Note: the PDK is modified. The flow below ran on IHP SG13G2 with a modified .lib file, in which the cells' delays, pin capacitances and power were randomly rescaled. The results are therefore not those of the original IHP SG13G2. The other PDK files (.lef, .gds, wire RC) are unchanged.

File: config.mk
export PLATFORM = ihp-sg13g2
export DESIGN_NAME = vec_port_arbiter
export DESIGN_NICKNAME = d
export VERILOG_FILES = /design/src/rtl/vec_port_arbiter.sv
export SDC_FILE = /design/constraint.sdc
export NUM_CORES = 1
export LEC_CHECK = 0
export BUFFER_PORTS_ARGS = -buffer_cell sg13g2_buf_4
export CAP_MARGIN = 20
export CORE_MARGIN = 35
export CORE_UTILIZATION = 50
export DETAILED_ROUTE_END_ITERATION = 7
export GPL_ROUTABILITY_DRIVEN = 1
export HOLD_SLACK_MARGIN = 0.06
export LIB_FILES = /design/modified/sg13g2_stdcell_typ_1p20V_25C.lib
export PLACE_DENSITY = 0.88
export SETUP_SLACK_MARGIN = 0.5
export SYNTH_ARGS = -nofsm -noshare
export SYNTH_HDL_FRONTEND = slang
export SYNTH_SLANG_ARGS = --single-unit
File: constraint.sdc
create_clock -name clk -period 2.91 [get_ports clk]
set_input_delay 0.4365 -clock clk [delete_from_list [all_inputs] [get_ports clk]]
set_output_delay 0.4365 -clock clk [all_outputs]
set_load 0.01 [all_outputs]
File: src/rtl/vec_port_arbiter.sv
// Arbiter sharing the 128-bit data-memory port B between the processor vector path and the audio DMA.
// Define ARB_STATS_EN to add the conflict_cnt / forced_cnt statistics outputs.
module vec_port_arbiter #(
    parameter int AW        = 10,
    parameter int MAX_WAIT  = 4,
    parameter int BURST_MAX = 8
) (
    input  logic          clk,
    input  logic          reset,
    input  logic          p_req,
    input  logic          p_we,
    input  logic [AW-1:0] p_addr,
    input  logic [127:0]  p_wdata,
    output logic          p_stall,
    output logic          p_rvalid,
    output logic [127:0]  p_rdata,
    input  logic          d_req,
    input  logic          d_we,
    input  logic          d_lock,
    input  logic [AW-1:0] d_addr,
    input  logic [127:0]  d_wdata,
    output logic          d_gnt,
    output logic          d_rvalid,
    output logic [127:0]  d_rdata,
`ifdef ARB_STATS_EN
    output logic [15:0]   conflict_cnt,
    output logic [15:0]   forced_cnt,
`endif
    output logic [AW-1:0] mem_addr,
    output logic [127:0]  mem_data,
    output logic          mem_wren,
    input  logic [127:0]  mem_q
);

    localparam int WW = ($clog2(MAX_WAIT + 1) < 3) ? 3 : $clog2(MAX_WAIT + 1);
    localparam int BW = ($clog2(BURST_MAX + 1) < 1) ? 1 : $clog2(BURST_MAX + 1);

    typedef enum logic [1:0] {
        OWN_NONE = 2'd0,
        OWN_P    = 2'd1,
        OWN_D    = 2'd2
    } owner_t;

    logic [WW-1:0] wait_cnt;
    logic [BW-1:0] beat_cnt;
    logic [BW-1:0] beat_inc;
    logic          burst_active;
    logic          force_p;
    owner_t        rd_owner;
    logic [127:0]  p_rdata_q;
    logic [127:0]  d_rdata_q;
    logic          hold_cond;
    logic          starve_cond;
    logic          p_win;
    logic          d_win;

    assign hold_cond   = d_req && burst_active && (beat_cnt < BW'(BURST_MAX));
    // Right after a maximal burst the processor gets its turn regardless of wait_cnt.
    assign starve_cond = d_req && !force_p && (wait_cnt == WW'(MAX_WAIT));
    assign beat_inc    = (burst_active ? beat_cnt : '0) + BW'(1);

    always_comb begin
        p_win = 1'b0;
        d_win = 1'b0;
        if (reset) begin
            if (hold_cond || starve_cond) d_win = 1'b1;
            else if (p_req)               p_win = 1'b1;
            else if (d_req)               d_win = 1'b1;
        end
    end

    always_comb begin
        mem_addr = '0;
        mem_data = '0;
        mem_wren = 1'b0;
        if (p_win) begin
            mem_addr = p_addr;
            mem_data = p_wdata;
            mem_wren = p_we;
        end else if (d_win) begin
            mem_addr = d_addr;
            mem_data = d_wdata;
            mem_wren = d_we;
        end
    end

    assign p_stall = p_req && !p_win;
    assign d_gnt   = d_win;

    always_ff @(posedge clk or negedge reset) begin
        if (!reset) begin
            wait_cnt     <= '0;
            beat_cnt     <= '0;
            burst_active <= 1'b0;
            force_p      <= 1'b0;
        end else begin
            if (!d_req || d_win)
                wait_cnt <= '0;
            else if (wait_cnt != WW'(MAX_WAIT))
                wait_cnt <= wait_cnt + WW'(1);

            force_p <= 1'b0;
            if (!d_req) begin
                burst_active <= 1'b0;
                beat_cnt     <= '0;
            end else if (d_win) begin
                if (!d_lock) begin
                    burst_active <= 1'b0;
                    beat_cnt     <= '0;
                end else if (beat_inc >= BW'(BURST_MAX)) begin
                    burst_active <= 1'b0;
                    beat_cnt     <= '0;
                    force_p      <= 1'b1;
                end else begin
                    burst_active <= 1'b1;
                    beat_cnt     <= beat_inc;
                end
            end
        end
    end

    // Read return stage: mem_q arrives one cycle after the grant, routed by rd_owner.
    always_ff @(posedge clk or negedge reset) begin
        if (!reset) begin
            rd_owner  <= OWN_NONE;
            p_rdata_q <= '0;
            d_rdata_q <= '0;
        end else begin
            if (p_win && !p_we)      rd_owner <= OWN_P;
            else if (d_win && !d_we) rd_owner <= OWN_D;
            else                     rd_owner <= OWN_NONE;
            if (rd_owner == OWN_P) p_rdata_q <= mem_q;
            if (rd_owner == OWN_D) d_rdata_q <= mem_q;
        end
    end

    assign p_rvalid = (rd_owner == OWN_P);
    assign d_rvalid = (rd_owner == OWN_D);
    assign p_rdata  = p_rvalid ? mem_q : p_rdata_q;
    assign d_rdata  = d_rvalid ? mem_q : d_rdata_q;

`ifdef ARB_STATS_EN
    logic starve_win;
    assign starve_win = reset && starve_cond && !hold_cond;

    always_ff @(posedge clk or negedge reset) begin
        if (!reset) begin
            conflict_cnt <= '0;
            forced_cnt   <= '0;
        end else begin
            if (p_req && d_req && (conflict_cnt != 16'hFFFF))
                conflict_cnt <= conflict_cnt + 16'd1;
            if (starve_win && (forced_cnt != 16'hFFFF))
                forced_cnt <= forced_cnt + 16'd1;
        end
    end
`endif

endmodule

File: ihp-sg13g2_excerpts/config.mk
# From ihp-sg13g2/config.mk (excerpt)
# A value set with ?= is a default, which the design's own settings replace.
export DONT_USE_CELLS += \
sg13g2_lgcp_1 \
sg13g2_sighold \
sg13g2_slgcp_1 \
sg13g2_dfrbp_2
export CORE_MARGIN ?= 17.5
export PLACE_DENSITY ?= 0.65
export MIN_ROUTING_LAYER    ?= Metal2
export MAX_ROUTING_LAYER    ?= Metal5
File: ihp-sg13g2_excerpts/tech.lef
# From ihp-sg13g2/lef/sg13g2_tech.lef (excerpt)
LAYER Metal2
  TYPE ROUTING ;
  DIRECTION VERTICAL ;
  PITCH 0.48 ;
  WIDTH 0.20 ;
END Metal2
LAYER Metal3
  TYPE ROUTING ;
  DIRECTION HORIZONTAL ;
  PITCH 0.42 ;
  WIDTH 0.20 ;
END Metal3
LAYER Metal4
  TYPE ROUTING ;
  DIRECTION VERTICAL ;
  PITCH 0.48 ;
  WIDTH 0.20 ;
END Metal4
LAYER Metal5
  TYPE ROUTING ;
  DIRECTION HORIZONTAL ;
  PITCH 0.42 ;
  WIDTH 0.20 ;
END Metal5
# From ihp-sg13g2/lef/sg13g2_stdcell.lef (excerpt)
SITE CoreSite
  CLASS CORE ;
  SIZE 0.48 BY 3.78 ;
END CoreSite
File: ihp-sg13g2_excerpts/setRC.tcl
# From ihp-sg13g2/setRC.tcl (excerpt)
# kohm/um and pF/um, for estimates until the routed wires are extracted.
set_layer_rc -layer Metal2 -resistance 2.53519E-03 -capacitance 1.69121E-04
set_layer_rc -layer Metal3 -resistance 1.54329E-03 -capacitance 1.82832E-04
set_layer_rc -layer Metal4 -resistance 6.31424E-04 -capacitance 1.66454E-04
set_layer_rc -layer Metal5 -resistance 6.84051E-04 -capacitance 8.57431E-05
set_wire_rc -signal -resistance 2.07259E-03 -capacitance 1.73072E-04
set_wire_rc -clock -resistance 2.48603E-03 -capacitance 1.44812E-04
File: ihp-sg13g2_excerpts/modified/cells.lib
/* Modified .lib (not the original IHP SG13G2 values) */
/* An excerpt, not the whole library; the values are the modified ones that the flow read. Cells:
   for some kinds of gate, the type with the most instances after synthesis of run 1. It also covers
   part of the worst setup path after synthesis of run 1. Some of that path's arcs have their delay
   table, with only the index points near the path's slews and loads. The other tables are samples,
   cut to their first index points. Everything else is left out. */
/* /design/modified/sg13g2_stdcell_typ_1p20V_25C.lib (modified) */
library (sg13g2_stdcell_typ_1p20V_25C) {
  delay_model : table_lookup;
  capacitive_load_unit (1,pf);
  leakage_power_unit : "1pW";
  time_unit : "1ns";
  voltage_unit : "1V";
  nom_voltage : 1.2;
  power_lut_template (POWER_7x7ds1) {
    variable_1 : input_transition_time;
    variable_2 : total_output_net_capacitance;
  }
  lu_table_template (TIMING_DELAY_7x7ds1) {
    variable_1 : input_net_transition;
    variable_2 : total_output_net_capacitance;
  }
  power_lut_template (passive_POWER_7x1ds1) {
    variable_1 : input_transition_time;
  }
  cell (sg13g2_a21oi_1) {
    area : 9.072;
    cell_leakage_power : 144.241;
    pin (Y) {
      direction : "output";
      function : "!((A1*A2)+B1)";
      timing () {
        related_pin : "A2";
        timing_sense : negative_unate;
        timing_type : combinational;
        cell_fall (TIMING_DELAY_7x7ds1) {
          index_1 ("0.0186, 0.0966, 0.174");
          index_2 ("0.001, 0.0234, 0.039");
          values ( \
            "0.0441637, 0.139625, 0.204276", \
            "0.0732505, 0.177339, 0.242525", \
            "0.0923705, 0.210002, 0.277813" \
          );
        }
      }
    }
    pin (A1) {
      direction : "input";
      capacitance : 0.00247141;
    }
    pin (A2) {
      direction : "input";
      capacitance : 0.00250058;
    }
    pin (B1) {
      direction : "input";
      capacitance : 0.0023602;
    }
  }
  cell (sg13g2_and2_1) {
    area : 9.072;
    cell_leakage_power : 140.362;
    pin (X) {
      direction : "output";
      function : "(A*B)";
      timing () {
        related_pin : "A";
        timing_sense : positive_unate;
        timing_type : combinational;
        cell_rise (TIMING_DELAY_7x7ds1) {
          index_1 ("0.0186, 0.0966, 0.174");
          index_2 ("0.001, 0.0234");
          values ( \
            "0.0656345, 0.133731", \
            "0.0975023, 0.166563", \
            "0.118415, 0.188293" \
          );
        }
      }
    }
    pin (A) {
      direction : "input";
      capacitance : 0.00249171;
    }
    pin (B) {
      direction : "input";
      capacitance : 0.0024854;
    }
  }
  cell (sg13g2_buf_1) {
    area : 7.2576;
    cell_leakage_power : 101.492;
    pin (X) {
      direction : "output";
      function : "A";
    }
    pin (A) {
      direction : "input";
      capacitance : 0.00212759;
    }
  }
  cell (sg13g2_buf_4) {
    area : 14.5152;
    pin (X) {
      direction : "output";
      function : "A";
      timing () {
        related_pin : "A";
        timing_sense : positive_unate;
        timing_type : combinational;
        cell_fall (TIMING_DELAY_7x7ds1) {
          index_1 ("0.0186, 0.0966, 0.174");
          index_2 ("0.001, 0.0936");
          values ( \
            "0.0693135, 0.140577", \
            "0.110828, 0.183211", \
            "0.138223, 0.212921" \
          );
        }
      }
    }
    pin (A) {
      direction : "input";
      capacitance : 0.00348002;
    }
  }
  cell (sg13g2_buf_8) {
    area : 23.5872;
    pin (X) {
      direction : "output";
      function : "A";
      timing () {
        related_pin : "A";
        timing_sense : positive_unate;
        timing_type : combinational;
        cell_fall (TIMING_DELAY_7x7ds1) {
          index_1 ("0.0186, 0.0966, 0.174");
          index_2 ("0.001, 0.1872");
          values ( \
            "0.0699753, 0.142728", \
            "0.11122, 0.185316", \
            "0.13868, 0.215178" \
          );
        }
      }
    }
    pin (A) {
      direction : "input";
      capacitance : 0.00805183;
    }
  }
  cell (sg13g2_dfrbpq_1) {
    area : 48.9888;
    cell_leakage_power : 653.46;
    pin (Q) {
      direction : "output";
      function : "IQ";
      timing () {
        related_pin : "CLK";
        timing_sense : non_unate;
        timing_type : rising_edge;
        cell_rise (TIMING_DELAY_7x7ds1) {
          index_1 ("0.0186, 0.0966, 0.174");
          index_2 ("0.001, 0.0234");
          values ( \
            "0.137555, 0.194969", \
            "0.170617, 0.228538", \
            "0.193206, 0.25102" \
          );
        }
      }
    }
    pin (CLK) {
      direction : "input";
      capacitance : 0.00224344;
      internal_power () {
        rise_power (passive_POWER_7x1ds1) {
          index_1 ("0.0186, 0.0966, 0.174");
          values ( \
            "0.0086165, 0.00831519, 0.00833578" \
          );
        }
      }
    }
    pin (D) {
      direction : "input";
      capacitance : 0.00114989;
    }
    pin (RESET_B) {
      direction : "input";
      capacitance : 0.00412019;
    }
    ff (IQ,IQN) {
      clear : "RESET_B'";
      clocked_on : "CLK";
      next_state : "D";
    }
  }
  cell (sg13g2_inv_1) {
    area : 5.4432;
    cell_leakage_power : 72.4537;
    pin (Y) {
      direction : "output";
      function : "!(A)";
      timing () {
        related_pin : "A";
        timing_sense : negative_unate;
        timing_type : combinational;
        cell_rise (TIMING_DELAY_7x7ds1) {
          index_1 ("0.0186, 0.0966");
          index_2 ("0.001, 0.0234, 0.039");
          values ( \
            "0.024472, 0.101027, 0.152483", \
            "0.0474017, 0.151581, 0.205087" \
          );
        }
      }
    }
    pin (A) {
      direction : "input";
      capacitance : 0.00220794;
    }
  }
  cell (sg13g2_mux2_1) {
    area : 18.144;
    cell_leakage_power : 174.901;
    pin (X) {
      direction : "output";
      function : "(!S*A0)+(S*A1)";
      timing () {
        related_pin : "A0";
        timing_sense : positive_unate;
        timing_type : combinational;
        cell_rise (TIMING_DELAY_7x7ds1) {
          index_1 ("0.0186, 0.0966, 0.174");
          index_2 ("0.001, 0.0234, 0.039");
          values ( \
            "0.099536, 0.188509, 0.244435", \
            "0.144279, 0.233672, 0.289719", \
            "0.174726, 0.265244, 0.321472" \
          );
        }
      }
      internal_power () {
        related_pin : "S";
        rise_power (POWER_7x7ds1) {
          index_1 ("0.0186, 0.0966");
          index_2 ("0.001, 0.0234, 0.039");
          values ( \
            "0.00962138, 0.0100248, 0.010054", \
            "0.00952456, 0.00990753, 0.00996944" \
          );
        }
      }
    }
    pin (A0) {
      direction : "input";
      capacitance : 0.00286397;
    }
    pin (A1) {
      direction : "input";
      capacitance : 0.00297115;
    }
    pin (S) {
      direction : "input";
      capacitance : 0.00520182;
    }
  }
  cell (sg13g2_nand2_1) {
    area : 7.2576;
    cell_leakage_power : 120.243;
    pin (Y) {
      direction : "output";
      function : "!(A*B)";
      timing () {
        related_pin : "A";
        timing_sense : negative_unate;
        timing_type : combinational;
        cell_rise (TIMING_DELAY_7x7ds1) {
          index_1 ("0.0186, 0.0966, 0.174");
          index_2 ("0.001, 0.0234, 0.039");
          values ( \
            "0.0297606, 0.113787, 0.170426", \
            "0.0572543, 0.169662, 0.228321", \
            "0.0709749, 0.213933, 0.279599" \
          );
        }
      }
    }
    pin (A) {
      direction : "input";
      capacitance : 0.00242418;
    }
    pin (B) {
      direction : "input";
      capacitance : 0.00250162;
    }
  }
  cell (sg13g2_nor2_1) {
    area : 7.2576;
    cell_leakage_power : 72.1434;
    pin (Y) {
      direction : "output";
      function : "!(A+B)";
      timing () {
        related_pin : "A";
        timing_sense : negative_unate;
        timing_type : combinational;
        cell_rise (TIMING_DELAY_7x7ds1) {
          index_1 ("0.0186, 0.0966");
          index_2 ("0.001, 0.0234");
          values ( \
            "0.049918, 0.205771", \
            "0.0780766, 0.242808" \
          );
        }
      }
    }
    pin (A) {
      direction : "input";
      capacitance : 0.00264539;
    }
    pin (B) {
      direction : "input";
      capacitance : 0.00253958;
    }
  }
  cell (sg13g2_o21ai_1) {
    area : 9.072;
    cell_leakage_power : 162.099;
    pin (Y) {
      direction : "output";
      function : "!((A1+A2)*B1)";
      timing () {
        related_pin : "A1";
        timing_sense : negative_unate;
        timing_type : combinational;
        cell_rise (TIMING_DELAY_7x7ds1) {
          index_1 ("0.0186, 0.0966");
          index_2 ("0.001, 0.0234");
          values ( \
            "0.106946, 0.357803", \
            "0.152557, 0.409651" \
          );
        }
      }
      internal_power () {
        related_pin : "B1";
        rise_power (POWER_7x7ds1) {
          index_1 ("0.0186, 0.0966, 0.174");
          index_2 ("0.001, 0.0234, 0.039");
          values ( \
            "0.00134639, 0.00175468, 0.00174862", \
            "0.00122446, 0.00156704, 0.00159802", \
            "0.00134234, 0.00145203, 0.00156044" \
          );
        }
      }
    }
    pin (A1) {
      direction : "input";
      capacitance : 0.00357384;
    }
    pin (A2) {
      direction : "input";
      capacitance : 0.00354104;
    }
    pin (B1) {
      direction : "input";
      capacitance : 0.00340221;
    }
  }
  cell (sg13g2_or2_1) {
    area : 9.072;
    cell_leakage_power : 148.215;
    pin (X) {
      direction : "output";
      function : "(A+B)";
      timing () {
        related_pin : "A";
        timing_sense : positive_unate;
        timing_type : combinational;
        cell_rise (TIMING_DELAY_7x7ds1) {
          index_1 ("0.0186, 0.0966");
          index_2 ("0.001, 0.0234");
          values ( \
            "0.05073, 0.110107", \
            "0.0841774, 0.144025" \
          );
        }
      }
    }
    pin (A) {
      direction : "input";
      capacitance : 0.00229594;
    }
    pin (B) {
      direction : "input";
      capacitance : 0.00213632;
    }
  }
  cell (sg13g2_xnor2_1) {
    area : 14.5152;
    cell_leakage_power : 144.128;
    pin (Y) {
      direction : "output";
      function : "!(A^B)";
      timing () {
        related_pin : "A";
        timing_sense : non_unate;
        timing_type : combinational;
        cell_rise (TIMING_DELAY_7x7ds1) {
          index_1 ("0.0186, 0.0966, 0.174");
          index_2 ("0.001, 0.0234, 0.039");
          values ( \
            "0.0511323, 0.17523, 0.259766", \
            "0.0770215, 0.205468, 0.290346", \
            "0.0931044, 0.231585, 0.317196" \
          );
        }
      }
    }
    pin (A) {
      direction : "input";
      capacitance : 0.00522826;
    }
    pin (B) {
      direction : "input";
      capacitance : 0.00473213;
    }
  }
}
Results with the modified .lib:
# Word-level counts from Yosys, hierarchy flattened
# Index checks and enable logic that the tools add are counted.
dict set report op_classes {
  n_addsub 2
  magnitude_cmp 2
  n_eq_ne 5
  mux 32
  n_reduce_logical 15
}
# op count
set op_table {}
lappend op_table {{$mux W128} 4}
lappend op_table {{$mux W10} 2}
lappend op_table {{$mux W4} 5}
lappend op_table {{$mux W1} 17}
lappend op_table {{$logic_and A1 B1 Y1} 7}
lappend op_table {{$mux W3} 2}
lappend op_table {{$logic_not A1 Y1} 5}
lappend op_table {{$add A4 B1 Y4 const B} 1}
lappend op_table {{$ge A4 B4 Y1 const B} 1}
lappend op_table {{$lt A4 B4 Y1 const B} 1}
lappend op_table {{$mux W2} 2}
lappend op_table {{$add A3 B1 Y3 const B} 1}
lappend op_table {{$eq A3 B3 Y1 const B} 1}
lappend op_table {{$ne A3 B3 Y1 const B} 1}
lappend op_table {{$eq A2 B1 Y1 const B} 1}
lappend op_table {{$eq A2 B2 Y1 const B} 1}
lappend op_table {{$logic_or A1 B1 Y1} 2}
lappend op_table {{$ne A2 B1 Y1 const B} 1}
lappend op_table {{$reduce_bool A2 Y1} 1}
dict set report totals {
  reg_bits 267
  in_bits 411
  output_inout_bits 399
  word_cells 63
}

# Depth between registers and ports, before layout
# Gate-level depths: netlist of run 1.
dict set report depth {
  depth_word 9
  ltp_mapped 7
  mapped_depth_nobuf 4
}

# Least setup slack after synthesis of run 1
# OpenSTA, ideal clock, no wires.
dict set report synth_path {
  path_kind {in2out}
  from {in d_req}
  to {out mem_data[0]}
  arrival_time_ns 1.194
  t_required_ns 2.474
  setup_slack_ns 1.280
  path_stages 7
  path_buffers 4
  path_cell_list {buf_4 -> inv_1 -> a21oi_1 -> buf_4 -> buf_8 -> buf_8 -> o21ai_1}
}
dict set report synth_via {
  elab_chain_cells 7
  word_cells_on_any_way 13
  classes_between {mux (8); reduce/logical (5)}
}
# item line
set synth_rtl {}
lappend synth_rtl {{start, declared} 17} ;# input logic d_req,
lappend synth_rtl {{$logic_and A1 B1 Y1, on equally long branches (2 in a row)} {57, 59}}
lappend synth_rtl {{$logic_or A1 B1 Y1} 66} ;# if (hold_cond || starve_cond) d_win = 1'b1;
lappend synth_rtl {{$mux W1} 66}
lappend synth_rtl {{$mux W1} 65} ;# if (reset) begin
lappend synth_rtl {{$mux W128} 80} ;# end else if (d_win) begin
lappend synth_rtl {{$mux W128 *} 76} ;# if (p_win) begin
lappend synth_rtl {{end, declared} 30} ;# output logic [127:0] mem_data,
# Mark *: on every way between the ends. The rest lies on a longest branch, timed or not.

# Worst setup path in the final report of run 1
dict set report layout_path {
  from {reg wait_cnt[2]}
  to {out mem_data[116]}
}
dict set report layout_via {
  elab_chain_cells 7
  word_cells_on_any_way 9
  classes_between {eq/ne (1); mux (6); reduce/logical (2)}
}
# item line
set layout_rtl {}
lappend layout_rtl {{start, declared} 44} ;# logic [WW-1:0] wait_cnt;
lappend layout_rtl {{start signal, assigned} 100} ;# wait_cnt <= wait_cnt + WW'(1);
lappend layout_rtl {{$eq A3 B3 Y1 *} 59} ;# assign starve_cond = d_req && !force_p && (wait_cnt == WW'(MAX_WAIT));
lappend layout_rtl {{$logic_and A1 B1 Y1 *} 59}
lappend layout_rtl {{$logic_or A1 B1 Y1 *} 66}
lappend layout_rtl {{$mux W1} 66}
lappend layout_rtl {{$mux W1} 65}
lappend layout_rtl {{$mux W128} 80}
lappend layout_rtl {{$mux W128 *} 76}
# Marked as above.

# Use of the excerpt's cells after synthesis of run 1
# cell_type count area_um2
set synth_cells_by_type {}
lappend synth_cells_by_type {dfrbpq_1 266 13031.0}
lappend synth_cells_by_type {mux2_1 256 4644.9}
lappend synth_cells_by_type {nand2_1 143 1037.8}
lappend synth_cells_by_type {o21ai_1 141 1279.2}
lappend synth_cells_by_type {buf_1 42 304.8}
lappend synth_cells_by_type {buf_4 16 232.2}
lappend synth_cells_by_type {buf_8 12 283.0}
lappend synth_cells_by_type {inv_1 6 32.7}
lappend synth_cells_by_type {a21oi_1 5 45.4}
lappend synth_cells_by_type {and2_1 4 36.3}
lappend synth_cells_by_type {nor2_1 4 29.0}
lappend synth_cells_by_type {xnor2_1 2 29.0}
lappend synth_cells_by_type {or2_1 1 9.1}
lappend synth_cells_by_type {{types not in the excerpt (12)} 196 2366.0}
lappend synth_cells_by_type {total 1094 23360.4}

# Slew, load and delay along the worst setup path after synthesis of run 1
# OpenSTA, ideal clock, no wires.
dict set report synth_launch {
  path_kind {in2out}
  port_arrival_ns 0.4365
}
# cell_type pins edges input_transition_ns load_cap_pF arc_delay_ns out_arrival_ns
set synth_arcs {}
lappend synth_arcs {buf_4 {A -> X} {fall -> fall} 0.0000 0.0151 0.0702 0.5067}
lappend synth_arcs {inv_1 {A -> Y} {fall -> rise} 0.0289 0.0158 0.0804 0.5872}
lappend synth_arcs {a21oi_1 {A2 -> Y} {rise -> fall} 0.0862 0.0033 0.0801 0.6673}
lappend synth_arcs {buf_4 {A -> X} {fall -> fall} 0.0476 0.0212 0.1004 0.7677}
lappend synth_arcs {buf_8 {A -> X} {fall -> fall} 0.0355 0.0792 0.1096 0.8773}
lappend synth_arcs {buf_8 {A -> X} {fall -> fall} 0.0501 0.0348 0.0999 0.9772}
lappend synth_arcs {o21ai_1 {A1 -> Y} {fall -> rise} 0.0327 0.0100 0.2164 1.1937}
dict set report synth_capture {
  arrival_time_ns 1.1937
  t_required_ns 2.4735
  setup_slack_ns 1.2798
}

Results with the modified .lib:
==> results of run 1 <==
## per-stage QoR
| stage | instances | setup WS [ns] | utilization |
|---|---|---|---|
| after floorplan | 1094 | 1.28 | - |
| after global placement | 2008 | 0.662 | 0.770 |
| after detailed placement | 2008 | 0.583 | 0.770 |
| after CTS | 2058 | 0.514 | 0.816 |
| after global routing | 2059 | 0.429 | 0.817 |
| final | 2059 | 0.595 | 0.817 |
## cell type report
class	count	share of cell area
Multi-Input combinational cell	712	0.237
Timing Repair Buffer	1025	0.358
Inverter	6	0.000874
Clock buffer	50	0.0555
Sequential cell	266	0.349
## repair_timing
item	4_1_cts	5_1_grt
setup buffers	0	1
pin swaps	0	3
resized for setup	5	24
endpoints found under the setup margin	15	133
## logic make-up after synthesis
kind of cell           after synthesis
AND/OR/NAND/NOR                    302
flip-flops                         266
multiplexers                       256
AO/OA/AOI/OAI                      151
buffers and inverters              116
XOR/XNOR                             3
## layout by cell type, fill, tap and decap left out
cell type,instances
buf_4,812
dfrbpq_1,266
mux2_1,256
buf_1,186
nand2_1,143
nand4_1,142
o21ai_1,141
buf_16,41
buf_2,27
buf_8,9
inv_1,6
and2_1,4
a21oi_1,4
a21oi_2,3
nor2_1,3
nand3_1,2
nand2b_2,2
a21o_1,2
xnor2_1,2
nor2b_2,1
nor2_2,1
nand2b_1,1
a21o_2,1
nor3_1,1
nor3_2,1
xor2_1,1
or2_1,1
## critical path, cell delays in order (launching register included)
cell and delay, ns:
dfrbpq_1 0.16, nor2b_2 0.16, a21oi_2 0.10, a21oi_2 0.15, buf_2 0.19, buf_1 0.21
buf_1 0.23, o21ai_1 0.20, buf_4 0.14
## flip-flops by register name, indices dropped and copies added (netlist names)
name          count
rd_owner          2
p_rdata_q       128
d_rdata_q       128
burst_active      1
beat_cnt          3
force_p           1
wait_cnt          3
## routing by layer
metal	track usage	vias up	routed length (um)
Metal5	0	-	181
Metal4	0.0116	22	5510
Metal3	0.270	661	49600
Metal2	0.385	6851	52400
Metal1	-	6102	-
## where the power goes
part	total, uW	internal (uW)	switching [uW]
combinational	2740	1260	1480
clock	2530	1490	1040
sequential	4830	4640	191
total	10100	7400	2710
## worst max-delay path by stage
| stage | from | end | cells after the start |
|---|---|---|---|
| detailed placement | d_req | mem_data[107] | 8 |
| global placement | d_req | mem_data[104] | 8 |
| floorplan | d_req | mem_data[0] | 7 |
| global route | wait_cnt[2] | mem_data[18] | 8 |
| finish | wait_cnt[2] | mem_data[116] | 8 |
| CTS | rd_owner[1] | p_rdata[1] | 5 |
==> results.yml, run 1 <==
cts:
  clock_path_buffers: 3
  numCtsBuffers: 43
  ctsHtreeMaxLevel: 3
  cts-root-buf: "buf_8"
  cts_tree: "done"
  clk_pin_slew_worst_paths_ns: 0.03
  clock_sink_count: 266
  hold_buffers: 0
  clock_latency_ns: 0.34
worst_hold_path:
  hold_path.class: "in -> reg"
  hold_end: "rd_owner[1]"
  hold_depth: 2
  worstHoldStart: "d_we"
placed_design:
  post_dp_cell_area_um2: 35200
  gp_congestion: 0.718
  io_buffers: 809
  post-dp-hpwl_um: 88300
synth:
  syn_area_per_cell_um2: 21.4
  yosysMostFrequentCell: "dfrbpq_1"
  synthMuxAreaShare: 0.199
  syn_inst: 1094
  syn_nets: 1505
  yosys_warnings: 1
  netlist_area_um2: 23400
  synth_xor_area_frac: 0.00186
  seq_area_frac_synth: 0.558
  ys_ff_latch: 266
  synth_area_leaders: "dfrbpq_1, mux2_1, nand4_1"
  synth_top_cell_by_area: "dfrbpq_1"
  synth-simple-area-share: 0.117
  synth_comb_area_leader: "multiplexers"
  synth-compound-area-share: 0.0597
  synthFlopType: "dfrbpq_1"
  synth_common_cells: "dfrbpq_1, mux2_1, nand2_1, nand4_1, o21ai_1"
  ys_types: 25
  synth_top_area_frac: 0.558
global_routing:
  grt_start_max_net_pins: 9
  track_usage: 0.164
  antenna_found_initial: 0
  grt_pass1_wl_um: 140000
  grt_pass1_vias: 13700
  globalRoute.totalOverflow: 0
layout:
  drive_above_1_share: 0.436
  fill_cells: 1407
  final_area_um2: 37400
  area_growth_pct: 59.9
  nNetsFinal: 2465
  multiInputGateArea_um2: 8840
  diodes: 0
  seq_area_um2: 13000
critical_path:
  worstSetupPathType: "reg -> out"
  r2r_end: "p_rdata_q[1]"
  cp_max_fo: 7
  end_kind: "output pin"
  start_kind: "register"
  r2r_cells: 4
  cp.required_ns: 2.47
  cp.arrival_ns: 1.88
  reg2reg_from: "rd_owner[1]"
  ff2ff_setup_slack_ns: 1.43
timing:
  slew_headroom: 0.867
  drv_slew: 0
  final-setup-viol-count: 0
  max_slew.worst_pin.slew_ns: 0.334
  fanout_violations: 0
  fin_crit_ns: 2.32
  tns_ns: 0
  finalHoldWorstSlack_ns: 0.246
  rsz0062_at_grt: "true"
  hold_violations: 0
  fmax_mhz: 432
  min_period_over_period: 0.796
  fin_skew_ns: 0.00792
job:
  max-cap-violations: 0
floorplan:
  die_w_um: 286
  die_area_um2: 81900
  pin_count: 810
  dieHeight_um: 286
  placementRows: 56
  coreArea_um2: 45700
  tap_cells: 0
  start_util: 0.511
route:
  post_drt_via_cell_ratio: 6.62
  ant_nets: 0
  routedWlPerCell_um: 52.3
  firstDrtPassIters: 5
  wl_um: 108000
  drc: 0
  vias: 13600
  detail_route.iter0.violations: 1181
status:
  outcome: "finished, final reports clean"
power_and_ir_drop:
  p_leak_uw: 1.10
  power_uw: 10100
  power_density_nw_per_um2: 270
  ir_drop_uv: 4060
No activity file was read; power rests on OpenSTA's default activity.
==> run 2, diff against run 1 <==
ABC_AREA = 1   (was default)
CORE_UTILIZATION = 42   (was 50)
PLACE_DENSITY = 0.78   (was 0.88)
clock period = 2 ns   (was 2.91 ns; I/O delays follow)
Results with the modified .lib:
==> run 2 against run 1 <==
  * The flow now finishes with violations (negative setup slack)
  * Flip-flop and latch count unchanged
  * Critical path depth is 15 higher
  * Clock skew increased by 0.016 ns
  * Largest cell class unchanged
==> results.yml, run 2 <==
synth:
  ys_types: 23
  netlist_area_um2: 24500
  seq_area_frac_synth: 0.533
  yosys_warnings: 1
  synthFlopType: "dfrbpq_1"
  syn_nets: 1881
  synth_top_cell_by_area: "dfrbpq_1"
  synth_top_area_frac: 0.533
  synth_area_leaders: "dfrbpq_1, a21oi_1, nor2_1"
  synth_common_cells: "a21oi_1, nor2_1, dfrbpq_1, inv_1, a21oi_2"
  syn_area_per_cell_um2: 16.6
  syn_inst: 1470
  ys_ff_latch: 266
  yosysMostFrequentCell: "a21oi_1"
critical_path:
  worstSetupPathType: "reg -> reg"
  critical-path-slowest-cell: "dfrbpq_2"
  cpMostUsedCell: "buf_1"
  end_kind: "register"
  cp.depth: 23
  cp_cell_sequence: "nor2_2, nand3_1, a21oi_2, buf_1, buf_1, buf_1, buf_1, buf_1, buf_1, buf_1, buf_1, buf_1, buf_1, buf_1, buf_1, buf_1, buf_2, buf_2, buf_2, buf_2, buf_2, buf_2, nor3_2"
  cp.arrival_ns: 2.32
  start_kind: "register"
  cp_max_fo: 3
  cp_slowest_stage_delay_ns: 0.17
  cp_top_family: "buffers and inverters"
  r2r_cells: 23
  critPathBufInv: 19
  cp.required_ns: 2.22
cts:
  clk_pin_slew_worst_paths_ns: 0.03
  numCtsBuffers: 43
  ctsHtreeMaxLevel: 3
  clock_sink_count: 266
  cts-root-buf: "buf_8"
  clock_path_buffers: 3
  clock_latency_ns: 0.35
  hold_buffers: 0
  cts_tree: "done"
timing:
  hold_violations: 0
  slew_headroom: 0.865
  fanout_violations: 0
  tns_ns: -0.391
  max_slew.worst_pin.slew_ns: 0.338
  rsz0062_at_grt: "true"
  fmax_mhz: 476
  fin_crit_ns: 2.10
  fin_skew_ns: 0.0241
  drv_slew: 0
  timing.final.ws_setup_ns: -0.102
  min_period_over_period: 1.05
  final-setup-viol-count: 16
global_routing:
  globalRoute.totalOverflow: 0
  track_usage: 0.151
  grt_start_max_net_pins: 9
  grt_pass1_wl_um: 156000
  grt_pass1_vias: 15400
  antenna_found_initial: 0
floorplan:
  pin_count: 810
  tap_cells: 0
  coreArea_um2: 57400
  placementRows: 63
  die_w_um: 311
  dieHeight_um: 311
  die_area_um2: 97000
  start_util: 0.426
placed_design:
  post_dp_cell_area_um2: 36200
  place_inst: 2397
  post-dp-hpwl_um: 88400
  io_buffers: 809
  gp_congestion: 0.699
status:
  violations: "negative setup slack"
  outcome: "complete, but fails checks"
route:
  routedWlPerCell_um: 52.4
  metal4_length_um: 14500
  firstDrtPassIters: 4
  vias: 18100
  metal2Wirelength_um: 67200
  detail_route.iter0.violations: 2297
  post_drt_via_cell_ratio: 6.59
  ant_nets: 0
  metal3WireLength_um: 60400
  wl_um: 144000
  drc: 0
power_and_ir_drop:
  power_density_nw_per_um2: 324
  ir_drop_uv: 3720
  p_leak_uw: 1.50
layout:
  final_area_um2: 48300
  area_growth_pct: 97.3
  fin_util: 0.842
  final_cell_mix: "buf_4, buf_1, buf_8"
  final_common_cell: "buf_4"
  top_regs: "d_rdata_q: 128 flops, p_rdata_q: 128 flops"
  finalNonFillerCells: 2742
  diodes: 0
  nNetsFinal: 3148
  drive_above_1_share: 0.598
worst_hold_path:
  hold_path.class: "in -> reg"
  hold_depth: 2
job:
  max-cap-violations: 0
-- run 2: metal layers --
layer   global-route usage  vias up  part of all wire
Metal1                   -     7321                 -
Metal2               0.359     9126              0.47
Metal3               0.241     1537              0.42
Metal4              0.0113       77              0.10
Metal5             0.00298        -             0.012
-- run 2: cells by family after synthesis --
| group | after synthesis | synth area share |
|---|---|---|
| compound gates | 398 | 0.172 |
| xor+xnor | 1 | 0.000593 |
| buf+inv | 368 | 0.136 |
| flops | 266 | 0.533 |
| simple gates | 437 | 0.158 |
-- run 2: path summary, 6_finish.rpt --
| path | start | to | slack (ns) |
|---|---|---|---|
| setup reg to reg | wait_cnt[0] | rd_owner[0] | -0.10 |
| max in group asynchronous | reset | p_rdata_q[0] | 0.48 |
| setup / recovery | wait_cnt[0] | rd_owner[0] | -0.10 |
| min in group asynchronous | reset | p_rdata_q[45] | 0.43 |
| hold reg to reg | d_rdata_q[64] | d_rdata_q[64] | 0.29 |
| hold / removal | p_we | rd_owner[0] | 0.13 |
-- run 2: worst reg2reg max path, stage delays in order (launching register included) --
cell and delay (ns):
dfrbpq_2 0.17, nor2_2 0.07, nand3_1 0.17, a21oi_2 0.11
buf_1 0.10, buf_1 0.08, buf_1 0.08, buf_1 0.07
buf_1 0.08, buf_1 0.08, buf_1 0.07, buf_1 0.07
buf_1 0.07, buf_1 0.07, buf_1 0.06, buf_1 0.08
buf_1 0.07, buf_2 0.08, buf_2 0.08, buf_2 0.07
buf_2 0.07, buf_2 0.07, buf_2 0.08, nor3_2 0.04
-- run 2: what timing repair did --
action	in CTS	in global routing
setup buffers	177	118
resized for setup	344	590
setup endpoints to repair	398	412
pin swaps	10	15
cloned	0	0
-- run 2: cell type report --
type	instances	area [um^2]
flip-flops and latches	266	13000
multi-input cells	836	9130
repair buffers	1312	22300
clock buffers	50	2070
fillers	1408	9090
inverters	278	1780
-- run 2: power by group --
group	switching [uW]	total [uW]	internal, uW
clock	1740	3920	2170
combinational	2790	4950	2160
sequential	331	6800	6470
-- run 2: through the flow --
step / setup slack, ns / hold slack (ns) / total power [uW]
detailed placement: 0.151 / 0.274 / 9900
floorplan: 0.749 / 0.245 / 7780
global placement: 0.211 / 0.258 / 9820
finish: -0.102 / 0.133 / 15700
global route: -0.253 / 0.107 / 16000
CTS: 0.0956 / 0.103 / 14000
